## src/rtl/fp32_pkg.sv

```systemverilog
// Shared binary32 layout, constants and operand classification.
// Subnormals (exp == 0) count as zero throughout the datapath.
package fp32_pkg;
    localparam int          EXP_W   = 8;
    localparam int          MAN_W   = 23;
    localparam int          BIAS    = 127;
    localparam logic [31:0] QNAN    = 32'h7FC00000;
    localparam logic [31:0] POS_INF = 32'h7F800000;

    typedef struct packed {
        logic             sign;
        logic [EXP_W-1:0] exp;
        logic [MAN_W-1:0] man;
    } fp32_t;

    function automatic logic is_nan(input fp32_t x);
        return (x.exp == '1) && (x.man != '0);
    endfunction

    function automatic logic is_inf(input fp32_t x);
        return (x.exp == '1) && (x.man == '0);
    endfunction

    function automatic logic is_zero(input fp32_t x);
        return x.exp == '0;
    endfunction
endpackage

```

## src/rtl/lzc27.sv

```systemverilog
// Combinational leading-zero counter over a 27-bit mantissa; all-zero input gives 27.
module lzc27 (
    input  logic [26:0] value_i,
    output logic [4:0]  count_o
);
    always_comb begin
        count_o = 5'd27;
        for (int i = 0; i < 27; i++) begin
            if (value_i[i]) count_o = 5'(26 - i);
        end
    end
endmodule

```

## src/rtl/floating_addition.sv

```systemverilog
// Two-stage binary32 adder: stage 1 aligns operands, stage 2 adds, normalises and
// rounds to nearest-even. Subnormal inputs and results are flushed to signed zero.
module floating_addition
    import fp32_pkg::*;
(
    input  logic        clk,
    input  logic        rst_n,
    input  logic        in_valid,
    input  logic [31:0] a,
    input  logic [31:0] b,
    output logic        out_valid,
    output logic [31:0] result
);
    localparam logic signed [9:0] EXP_MAX = 10'(2 * BIAS + 1);

    fp32_t       fa, fb, big, sml;
    logic        swap;
    logic [23:0] ms24;
    logic [7:0]  ediff;
    logic [53:0] wide;

    logic        spec_p1_d, sign_p1_d, sub_p1_d;
    logic [31:0] spec_val_p1_d;
    logic [7:0]  exp_p1_d;
    logic [26:0] mb_p1_d, ms_p1_d;

    logic        vld_p1_q, spec_p1_q, sign_p1_q, sub_p1_q;
    logic [31:0] spec_val_p1_q;
    logic [7:0]  exp_p1_q;
    logic [26:0] mb_p1_q, ms_p1_q;

    logic [27:0]       sum;
    logic [4:0]        lz;
    logic [26:0]       norm;
    logic signed [9:0] exp_n, exp_r;
    logic              rnd_up;
    logic [24:0]       rmant;
    logic [22:0]       man_r;
    logic [31:0]       res_p2_d;

    logic        vld_p2_q;
    logic [31:0] res_p2_q;

    // Stage 1: unpack, order by magnitude, align the smaller operand
    always_comb begin
        fa    = a;
        fb    = b;
        swap  = {fb.exp, fb.man} > {fa.exp, fa.man};
        big   = swap ? fb : fa;
        sml   = swap ? fa : fb;
        ms24  = is_zero(sml) ? 24'h0 : {1'b1, sml.man};
        ediff = big.exp - sml.exp;
        wide  = {ms24, 3'b000, 27'h0} >> ediff;

        mb_p1_d   = {1'b1, big.man, 3'b000};
        exp_p1_d  = big.exp;
        sign_p1_d = big.sign;
        sub_p1_d  = big.sign ^ sml.sign;
        if (ediff >= 8'd27) ms_p1_d = {26'h0, |ms24};
        else                ms_p1_d = {wide[53:28], wide[27] | (|wide[26:0])};

        spec_p1_d     = 1'b1;
        spec_val_p1_d = QNAN;
        if (is_nan(fa) || is_nan(fb) || (is_inf(fa) && is_inf(fb) && (fa.sign != fb.sign)))
            spec_val_p1_d = QNAN;
        else if (is_inf(fa))
            spec_val_p1_d = a;
        else if (is_inf(fb))
            spec_val_p1_d = b;
        else if (is_zero(fa) && is_zero(fb))
            spec_val_p1_d = {fa.sign & fb.sign, 31'h0};
        else begin
            spec_p1_d     = 1'b0;
            spec_val_p1_d = '0;
        end
    end

    lzc27 u_lzc (
        .value_i (sum[26:0]),
        .count_o (lz)
    );

    // Stage 2: effective add/subtract, normalise, round, pack
    always_comb begin
        sum = sub_p1_q ? ({1'b0, mb_p1_q} - {1'b0, ms_p1_q})
                       : ({1'b0, mb_p1_q} + {1'b0, ms_p1_q});
        if (sum[27]) begin
            norm  = {sum[27:2], sum[1] | sum[0]};
            exp_n = $signed({2'b00, exp_p1_q}) + 10'sd1;
        end else begin
            norm  = sum[26:0] << lz;
            exp_n = $signed({2'b00, exp_p1_q}) - $signed({5'b00000, lz});
        end
        rnd_up = norm[2] & (norm[1] | norm[0] | norm[3]);
        rmant  = {1'b0, norm[26:3]} + {24'h0, rnd_up};
        exp_r  = rmant[24] ? exp_n + 10'sd1 : exp_n;
        man_r  = rmant[24] ? rmant[23:1] : rmant[22:0];

        if (spec_p1_q)            res_p2_d = spec_val_p1_q;
        else if (sum == 28'h0)    res_p2_d = 32'h0;
        else if (exp_r >= EXP_MAX) res_p2_d = {sign_p1_q, POS_INF[30:0]};
        else if (exp_r < 10'sd1)  res_p2_d = {sign_p1_q, 31'h0};
        else                      res_p2_d = {sign_p1_q, exp_r[7:0], man_r};
    end

    always_ff @(posedge clk) begin
        if (!rst_n) begin
            vld_p1_q      <= 1'b0;
            spec_p1_q     <= 1'b0;
            sign_p1_q     <= 1'b0;
            sub_p1_q      <= 1'b0;
            spec_val_p1_q <= '0;
            exp_p1_q      <= '0;
            mb_p1_q       <= '0;
            ms_p1_q       <= '0;
            vld_p2_q      <= 1'b0;
            res_p2_q      <= '0;
        end else begin
            vld_p1_q <= in_valid;
            vld_p2_q <= vld_p1_q;
            if (in_valid) begin
                spec_p1_q     <= spec_p1_d;
                sign_p1_q     <= sign_p1_d;
                sub_p1_q      <= sub_p1_d;
                spec_val_p1_q <= spec_val_p1_d;
                exp_p1_q      <= exp_p1_d;
                mb_p1_q       <= mb_p1_d;
                ms_p1_q       <= ms_p1_d;
            end
            if (vld_p1_q) res_p2_q <= res_p2_d;
        end
    end

    assign out_valid = vld_p2_q;
    assign result    = res_p2_q;
endmodule

```

## config.mk

```make
export PLATFORM = ihp-sg13g2
export DESIGN_NAME = floating_addition
export DESIGN_NICKNAME = d
export VERILOG_FILES = /design/src/rtl/fp32_pkg.sv /design/src/rtl/lzc27.sv /design/src/rtl/floating_addition.sv
export SDC_FILE = /design/constraint.sdc
export NUM_CORES = 1
export LEC_CHECK = 0
export BUFFER_PORTS_ARGS = -buffer_cell sg13g2_buf_2
export CORE_MARGIN = 20
export CORE_UTILIZATION = 45
export DETAILED_ROUTE_END_ITERATION = 16
export PLACE_DENSITY_LB_ADDON = 0.1
export SLEW_MARGIN = 20
export SYNTH_ARGS = -nofsm -noshare
export SYNTH_HDL_FRONTEND = slang
export SYNTH_SLANG_ARGS = --single-unit
```

## constraint.sdc

```tcl
create_clock -name clk -period 7.9 [get_ports clk]
set_input_delay 0.79 -clock clk [delete_from_list [all_inputs] [get_ports clk]]
set_output_delay 0.79 -clock clk [all_outputs]
set_load 0.005 [all_outputs]
```

==> results of run 1 <==
## placed cells by master, fill, tap and decap left out, types with 59 or more instances in the layout
| cell | count |
|---|---|
| nand2_1 | 243 |
| nor2_1 | 296 |
| a21oi_1 | 158 |
| a21o_1 | 60 |
| and2_1 | 64 |
| nor4_1 | 60 |
| nor2b_1 | 70 |
| buf_1 | 179 |
| tiehi | 99 |
| dfrbpq_1 | 99 |
| nor3_1 | 120 |
| a22oi_1 | 59 |
| buf_2 | 99 |
| inv_1 | 80 |
| a221oi_1 | 110 |
| o21ai_1 | 224 |
| xnor2_1 | 59 |
| mux2_1 | 152 |
| nand3_1 | 105 |
| nand2b_1 | 84 |
## cell usage after synthesis (8+ instances only)
master and instances:
a21oi_2 8, buf_4 62, o21ai_1 224, or4_1 14
xor2_1 33, a21o_1 60, or2_1 35, nor3_1 120
or3_1 19, nand2b_1 84, nand3_1 105, a21oi_1 158
and2_1 64, buf_2 73, nand3b_1 22, and3_1 28
nand4_1 58, mux2_1 152, nor4_1 60, a221oi_1 110
a22oi_1 59, and4_1 15, buf_1 242, inv_1 67
nor2_1 296, xnor2_1 59, nand2_1 243, dfrbpq_1 99
nor2b_1 70, buf_8 25
## state kept, by name (all words and copies together), names as in the netlist, 3 cells and up
name and flops:
exp_p1_q 8, mb_p1_q 24, ms_p1_q 27, result 32, spec_val_p1_q 3
## per-stage QoR
step                cells  util, %  instance area [um2]  hold WS [ps]
floorplan            2800        -                32130         269.7
global placement     2673    43.97                30280         278.1
detailed placement   2673    43.97                30280         275.7
CTS                  2703    45.16                31100         285.1
global route         2703    45.16                31100         298.9
finish               2703    45.16                31100         280.7
## how the worst min path moves through the flow
stage	startpoint	endpoint	slack, ps	cells past startpoint
6_report	result[6]$_SDFFE_PN0P_	result[6]$_SDFFE_PN0P_	280	2
5_1_grt	result[6]$_SDFFE_PN0P_	result[6]$_SDFFE_PN0P_	300	2
4_1_cts	result[6]$_SDFFE_PN0P_	result[6]$_SDFFE_PN0P_	290	2
3_5_place_dp	result[6]$_SDFFE_PN0P_	result[6]$_SDFFE_PN0P_	280	2
3_3_place_gp	result[7]$_SDFFE_PN0P_	result[7]$_SDFFE_PN0P_	280	2
2_1_floorplan	result[0]$_SDFFE_PN0P_	result[0]$_SDFFE_PN0P_	270	2
## area by class of cell
class | count | share of cell area (%)
clock buffers | 17 | 2.410
flip-flops and latches | 99 | 15.60
repair buffers | 278 | 7.065
tie cells | 99 | 2.310
multi-input cells | 2130 | 71.22
inverters | 67 | 1.173
clock inverters | 13 | 0.2275
## logic make-up (layout without fill, tap and decap cells)
logic type	Yosys count	after routing	share of synthesized area (%)
and+or+nand+nor	1261	1261	35.85
AOI/OAI and AO/OA	619	619	20.95
buffers and inverters	472	375	14.04
DFF	99	99	15.44
other	1	99	0.02310
xor gates and xnor gates	92	92	4.251
muxes	158	158	9.450
## power breakdown
group	internal, uW	switching [uW]
Combinational	493	847
Sequential	724	26.0
Clock	309	160
Total	1530	1030
## worst min-delay path, stage by stage, from the launching register on
cell and delay, ps:
dfrbpq_1 170, nand2_1 40, o21ai_1 40
## layer usage
metal / routed length (um) / track usage, % / vias up / share of wire, %
Metal1: - / - / 9355 / -
Metal2: 40310 / 28.19 / 9133 / 47
Metal3: 38310 / 19.12 / 977 / 44
Metal4: 7260 / 1.423 / 32 / 8.4
Metal5: 306 / 0.02572 / - / 0.36
==> results_dict.tcl, run 1 <==
set metrics [dict create \
    setup_slack_ps 1426 \
    n_fill_cell 4549 \
    layout.nets 2759 \
    critPathArrivalTime_ps 6670 \
    r2r-start "ms_p1_q[4]$_SDFFE_PN0P_" \
    synth_top_area_share_pct 15.44 \
    regToRegEndpoint "result[6]$_SDFFE_PN0P_" \
    total_power_uw 2562 \
    p_per_area_nw_per_um2 82.38 \
    synth_area_leader_cell "dfrbpq_1" \
    ys.flop_type "dfrbpq_1" \
    antenna_cells 0 \
    rsz0062_at_grt "false" \
    wl_um 86180 \
    multiInputGateArea_um2 22150 \
    outcome "finished with violations" \
    register_area_um2 4850 \
    grt_pass1_wl_um 131400 \
    synth_cell_types 42 \
    holdBufCountCts 0 \
    cts_tree "built" \
    synth-seq-cells 99 \
    p_leak_uw 2.431 \
    avgSynthCellArea_um2 11.63 \
    antenna_found_initial 0 \
    hold_class "reg2reg" \
    reg2regPathDepth 29 \
    violations "fanout limit" \
    syn_inst 2702 \
    timing.critical_path.required_ps 8100 \
    drc 0 \
    yosys_warnings 1 \
    core_area_um2 68860 \
    end_kind "register" \
    hold_viol 0 \
    maxSlewViolCount 0 \
    timing.final.crit_share_pct 81.95 \
    timing.final.crit_period_ps 6474 \
    crit_path_start_kind "register" \
    hpwl_um 72600 \
    clockBufferDepth 2 \
    max_slew_margin_pct 72.72 \
    critPathKind "reg2reg" \
    ant_nets 0 \
    finalSetupViolCount 0 \
    cp_top_family "compound AO/OA/AOI/OAI gates" \
    syn2layout_area_growth_pct -1.005 \
    critPathSlowestCell "a221oi_1" \
    crit_cells 29 \
    drt_pass1_iterations 5 \
    num_tap_cells 0 \
    track_usage_pct 11.92 \
    path_clk_slew_ps 30 \
    synth_area_leaders "dfrbpq_1 15%, mux2_1 8.8%, nor2_1 6.8%, o21ai_1 6.5%, nand2_1 5.6%" \
    worst_pin_slew_ps 684.0 \
    port-buffer-count 99 \
    fp.dieH_um 304.2 \
    pin_count 100 \
    die_x_um 304.2 \
    drv_cap 0 \
    pre_cts_ws_ps 1610 \
    wl_per_cell_um 31.88 \
    cts.sinks 99 \
    layout-drive-gt1-share_pct 5.660 \
    htreeDepth 4 \
    cp_slowest_stage_delay_ps 470 \
    rrSetupSlack_ps 1430 \
    cp_common_cell "buf_1" \
    cts.repair.resized 0 \
    vias_per_cell 7.213 \
    via_count 19500 \
    grt_pass1_vias 19040 \
    drv_fanout 1 \
    cts_setup_buffers 0 \
    root_buffer "buf_8" \
    crit_start "ms_p1_q[4]$_SDFFE_PN0P_" \
    start_util_pct 45.62 \
    dieArea_um2 92550 \
    cts_buffers 17 \
    ys_seq_area_share_pct 15.44 \
    endpoint "result[6]$_SDFFE_PN0P_" \
    syn_area_um2 31410 \
    fmax_ghz 0.1545 \
    ir_worst_vdd_mv 2.450 \
    finalClockSkew_ps 19.21 \
    tns_ps 0 \
    cp_max_fo 8 \
    clkLatencyLatePin_ps 320 \
    finalWeightedCongestion 0.5863 \
    grt-ovfl-total 0 \
    timing.critical_path.buf_inv 9 \
    grt_max_degree 17 \
    rows 69 \
    drt_iter0_markers 1802 \
]
No activity file was read; power rests on OpenSTA's default activity.
==> run 2, diff against run 1 <==
==> constraint.sdc (replaced) <==
create_clock -name clk -period 6.6 [get_ports clk]
set_input_delay 0.66 -clock clk [delete_from_list [all_inputs] [get_ports clk]]
set_output_delay 0.66 -clock clk [all_outputs]
set_load 0.005 [all_outputs]
==> results_dict.tcl, run 2 (synthesized netlist as in run 1, its figures left out) <==
set metrics [dict create \
    largest_register_ffs 32 \
    ant_nets 0 \
    port-buffer-count 99 \
    crit_path_start_kind "register" \
    drt_pass1_iterations 5 \
    r2r-start "ms_p1_q[3]$_SDFFE_PN0P_" \
    dp_cells 2674 \
    htreeDepth 4 \
    holdBufCountCts 0 \
    hp-start "result[5]$_SDFFE_PN0P_" \
    p_per_area_nw_per_um2 98.75 \
    p_int_uw 1834 \
    finalSetupViolCount 0 \
    vias_per_cell 7.210 \
    power.share.clock_pct 18.4 \
    timing.final.crit_period_ps 6066 \
    p_switching_uw 1244 \
    drv_fanout 1 \
    hpwl_um 72290 \
    fp.dieH_um 304.2 \
    clkLatencyLatePin_ps 320 \
    reg2regPathDepth 22 \
    holdPathStages 2 \
    n_fill_cell 4502 \
    pin_count 100 \
    rrSetupSlack_ps 530 \
    grt-ovfl-total 0 \
    timing.final.crit_share_pct 91.91 \
    wl_um 85970 \
    cp_max_fo 8 \
    maxSlewViolCount 0 \
    dieArea_um2 92550 \
    violations "fanout limit" \
    cts_tree "built" \
    die_x_um 304.2 \
    grt_max_degree 17 \
    core_area_um2 68860 \
    layout.nets 2771 \
    clockBufferDepth 2 \
    seq_power_share_pct 29.2 \
    fmax_ghz 0.1648 \
    track_usage_pct 11.80 \
    root_buffer "buf_8" \
    num_tap_cells 0 \
    antenna_cells 0 \
    drc 0 \
    hold_class "reg2reg" \
    drv_cap 0 \
    hold_end "result[5]$_SDFFE_PN0P_" \
    layout-drive-gt1-share_pct 5.856 \
    worst_pin_slew_ps 781.2 \
    critPathKind "reg2reg" \
    hold_viol 0 \
    finalClockSkew_ps 16.14 \
    p_comb_share_pct 52.4 \
    outcome "finished with violations" \
    crit_start "ms_p1_q[3]$_SDFFE_PN0P_" \
    cts_buffers 17 \
    swShare_pct 40.40 \
    start_util_pct 45.62 \
    rsz0062_at_grt "false" \
    via_count 19580 \
    wl_per_cell_um 31.67 \
    ir_worst_vdd_mv 2.043 \
    grt_pass1_wl_um 129300 \
    tns_ps 0 \
    timing.critical_path.required_ps 6780 \
    finalWeightedCongestion 0.5994 \
    cts.sinks 99 \
    max_slew_margin_pct 68.85 \
    antenna_found_initial 0 \
    p_leak_uw 2.434 \
    end_kind "register" \
    final_common_cell "nor2_1" \
    path_clk_slew_ps 30 \
    regToRegEndpoint "result[14]$_SDFFE_PN0P_" \
    drt_iter0_markers 1612 \
    layout_common_cells "296 x nor2_1, 243 x nand2_1, 224 x o21ai_1, 185 x buf_1, 158 x a21oi_1" \
    grt_pass1_vias 18660 \
    syn2layout_area_growth_pct -0.6931 \
    instances_no_fill 2715 \
    critPathArrivalTime_ps 6250 \
    rows 69 \
]
run 2: cell types whose count changed in the layout (fill, tap and decap cells not counted), sizes merged:
cell	delta
buf	+12
run 2: layout make-up:
cell class,instances,area [um2],area share [%]
Timing Repair Buffer,290,2295,7.357
Sequential cell,99,4850,15.55
Tie cell,99,718.5,2.303
Clock inverter,13,70.76,0.2268
Multi-Input combinational cell,2130,22150,71.00
Inverter,67,364.7,1.169
Clock buffer,17,749.3,2.402
run 2: how the worst max path moves through the flow:
| stage | endpoint | cells past startpoint |
|---|---|---|
| 6_report | result[14]$_SDFFE_PN0P_ | 22 |
| 3_3_place_gp | result[6]$_SDFFE_PN0P_ | 24 |
| 3_5_place_dp | result[4]$_SDFFE_PN0P_ | 25 |
| 4_1_cts | result[4]$_SDFFE_PN0P_ | 25 |
| 5_1_grt | result[14]$_SDFFE_PN0P_ | 24 |
| 2_1_floorplan | result[6]$_SDFFE_PN0P_ | 35 |
run 2: power by group through the flow:
stage | logic, uW | registers, uW | clock network [uW]
finish | 1620 | 898 | 567
floorplan | 1290 | 884 | 0
global placement | 1560 | 905 | 0
detailed placement | 1560 | 907 | 0
CTS | 1570 | 898 | 580
global route | 1740 | 903 | 608
run 2: repair_timing:
item / 4_1_cts / 5_1_grt
gates resized for setup: 0 / 0
setup buffers: 0 / 11
setup endpoints to repair: 0 / 13
run 2: worst max-delay path, cell delays in order (launching register included):
cell and delay, ps:
dfrbpq_1 180, buf_1 150, and2_1 120, a221oi_1 250, a22oi_1 260, a221oi_1 270, o21ai_1 140, a221oi_1 640
o21ai_1 340, a21oi_2 140, o21ai_1 200, a221oi_1 450, o21ai_1 220, a221oi_1 420, a21o_1 220, a221oi_1 120
a221oi_1 380, nand3_1 240, or4_1 360, nand4_1 100, nand4_1 390, buf_1 220, o21ai_1 130
run 2: metal layers:
metal   wire [um]  track usage (%)
Metal5        207          0.02940
Metal2      40160            28.29
Metal4       7112            1.001
Metal3      38490            18.93
run 2: per-stage QoR:
step	utilization, %	setup slack, ps	power, uW	cell area, um2	hold slack (ps)
finish	45.31	533.8	3081	31200	284.4
global route	45.31	97.23	3252	31200	303.5
CTS	45.19	573.9	3044	31110	290.2
detailed placement	43.99	527.1	2466	30290	279.6
global placement	43.99	710.6	2468	30290	277.5
floorplan	-	2503	2171	32130	269.7
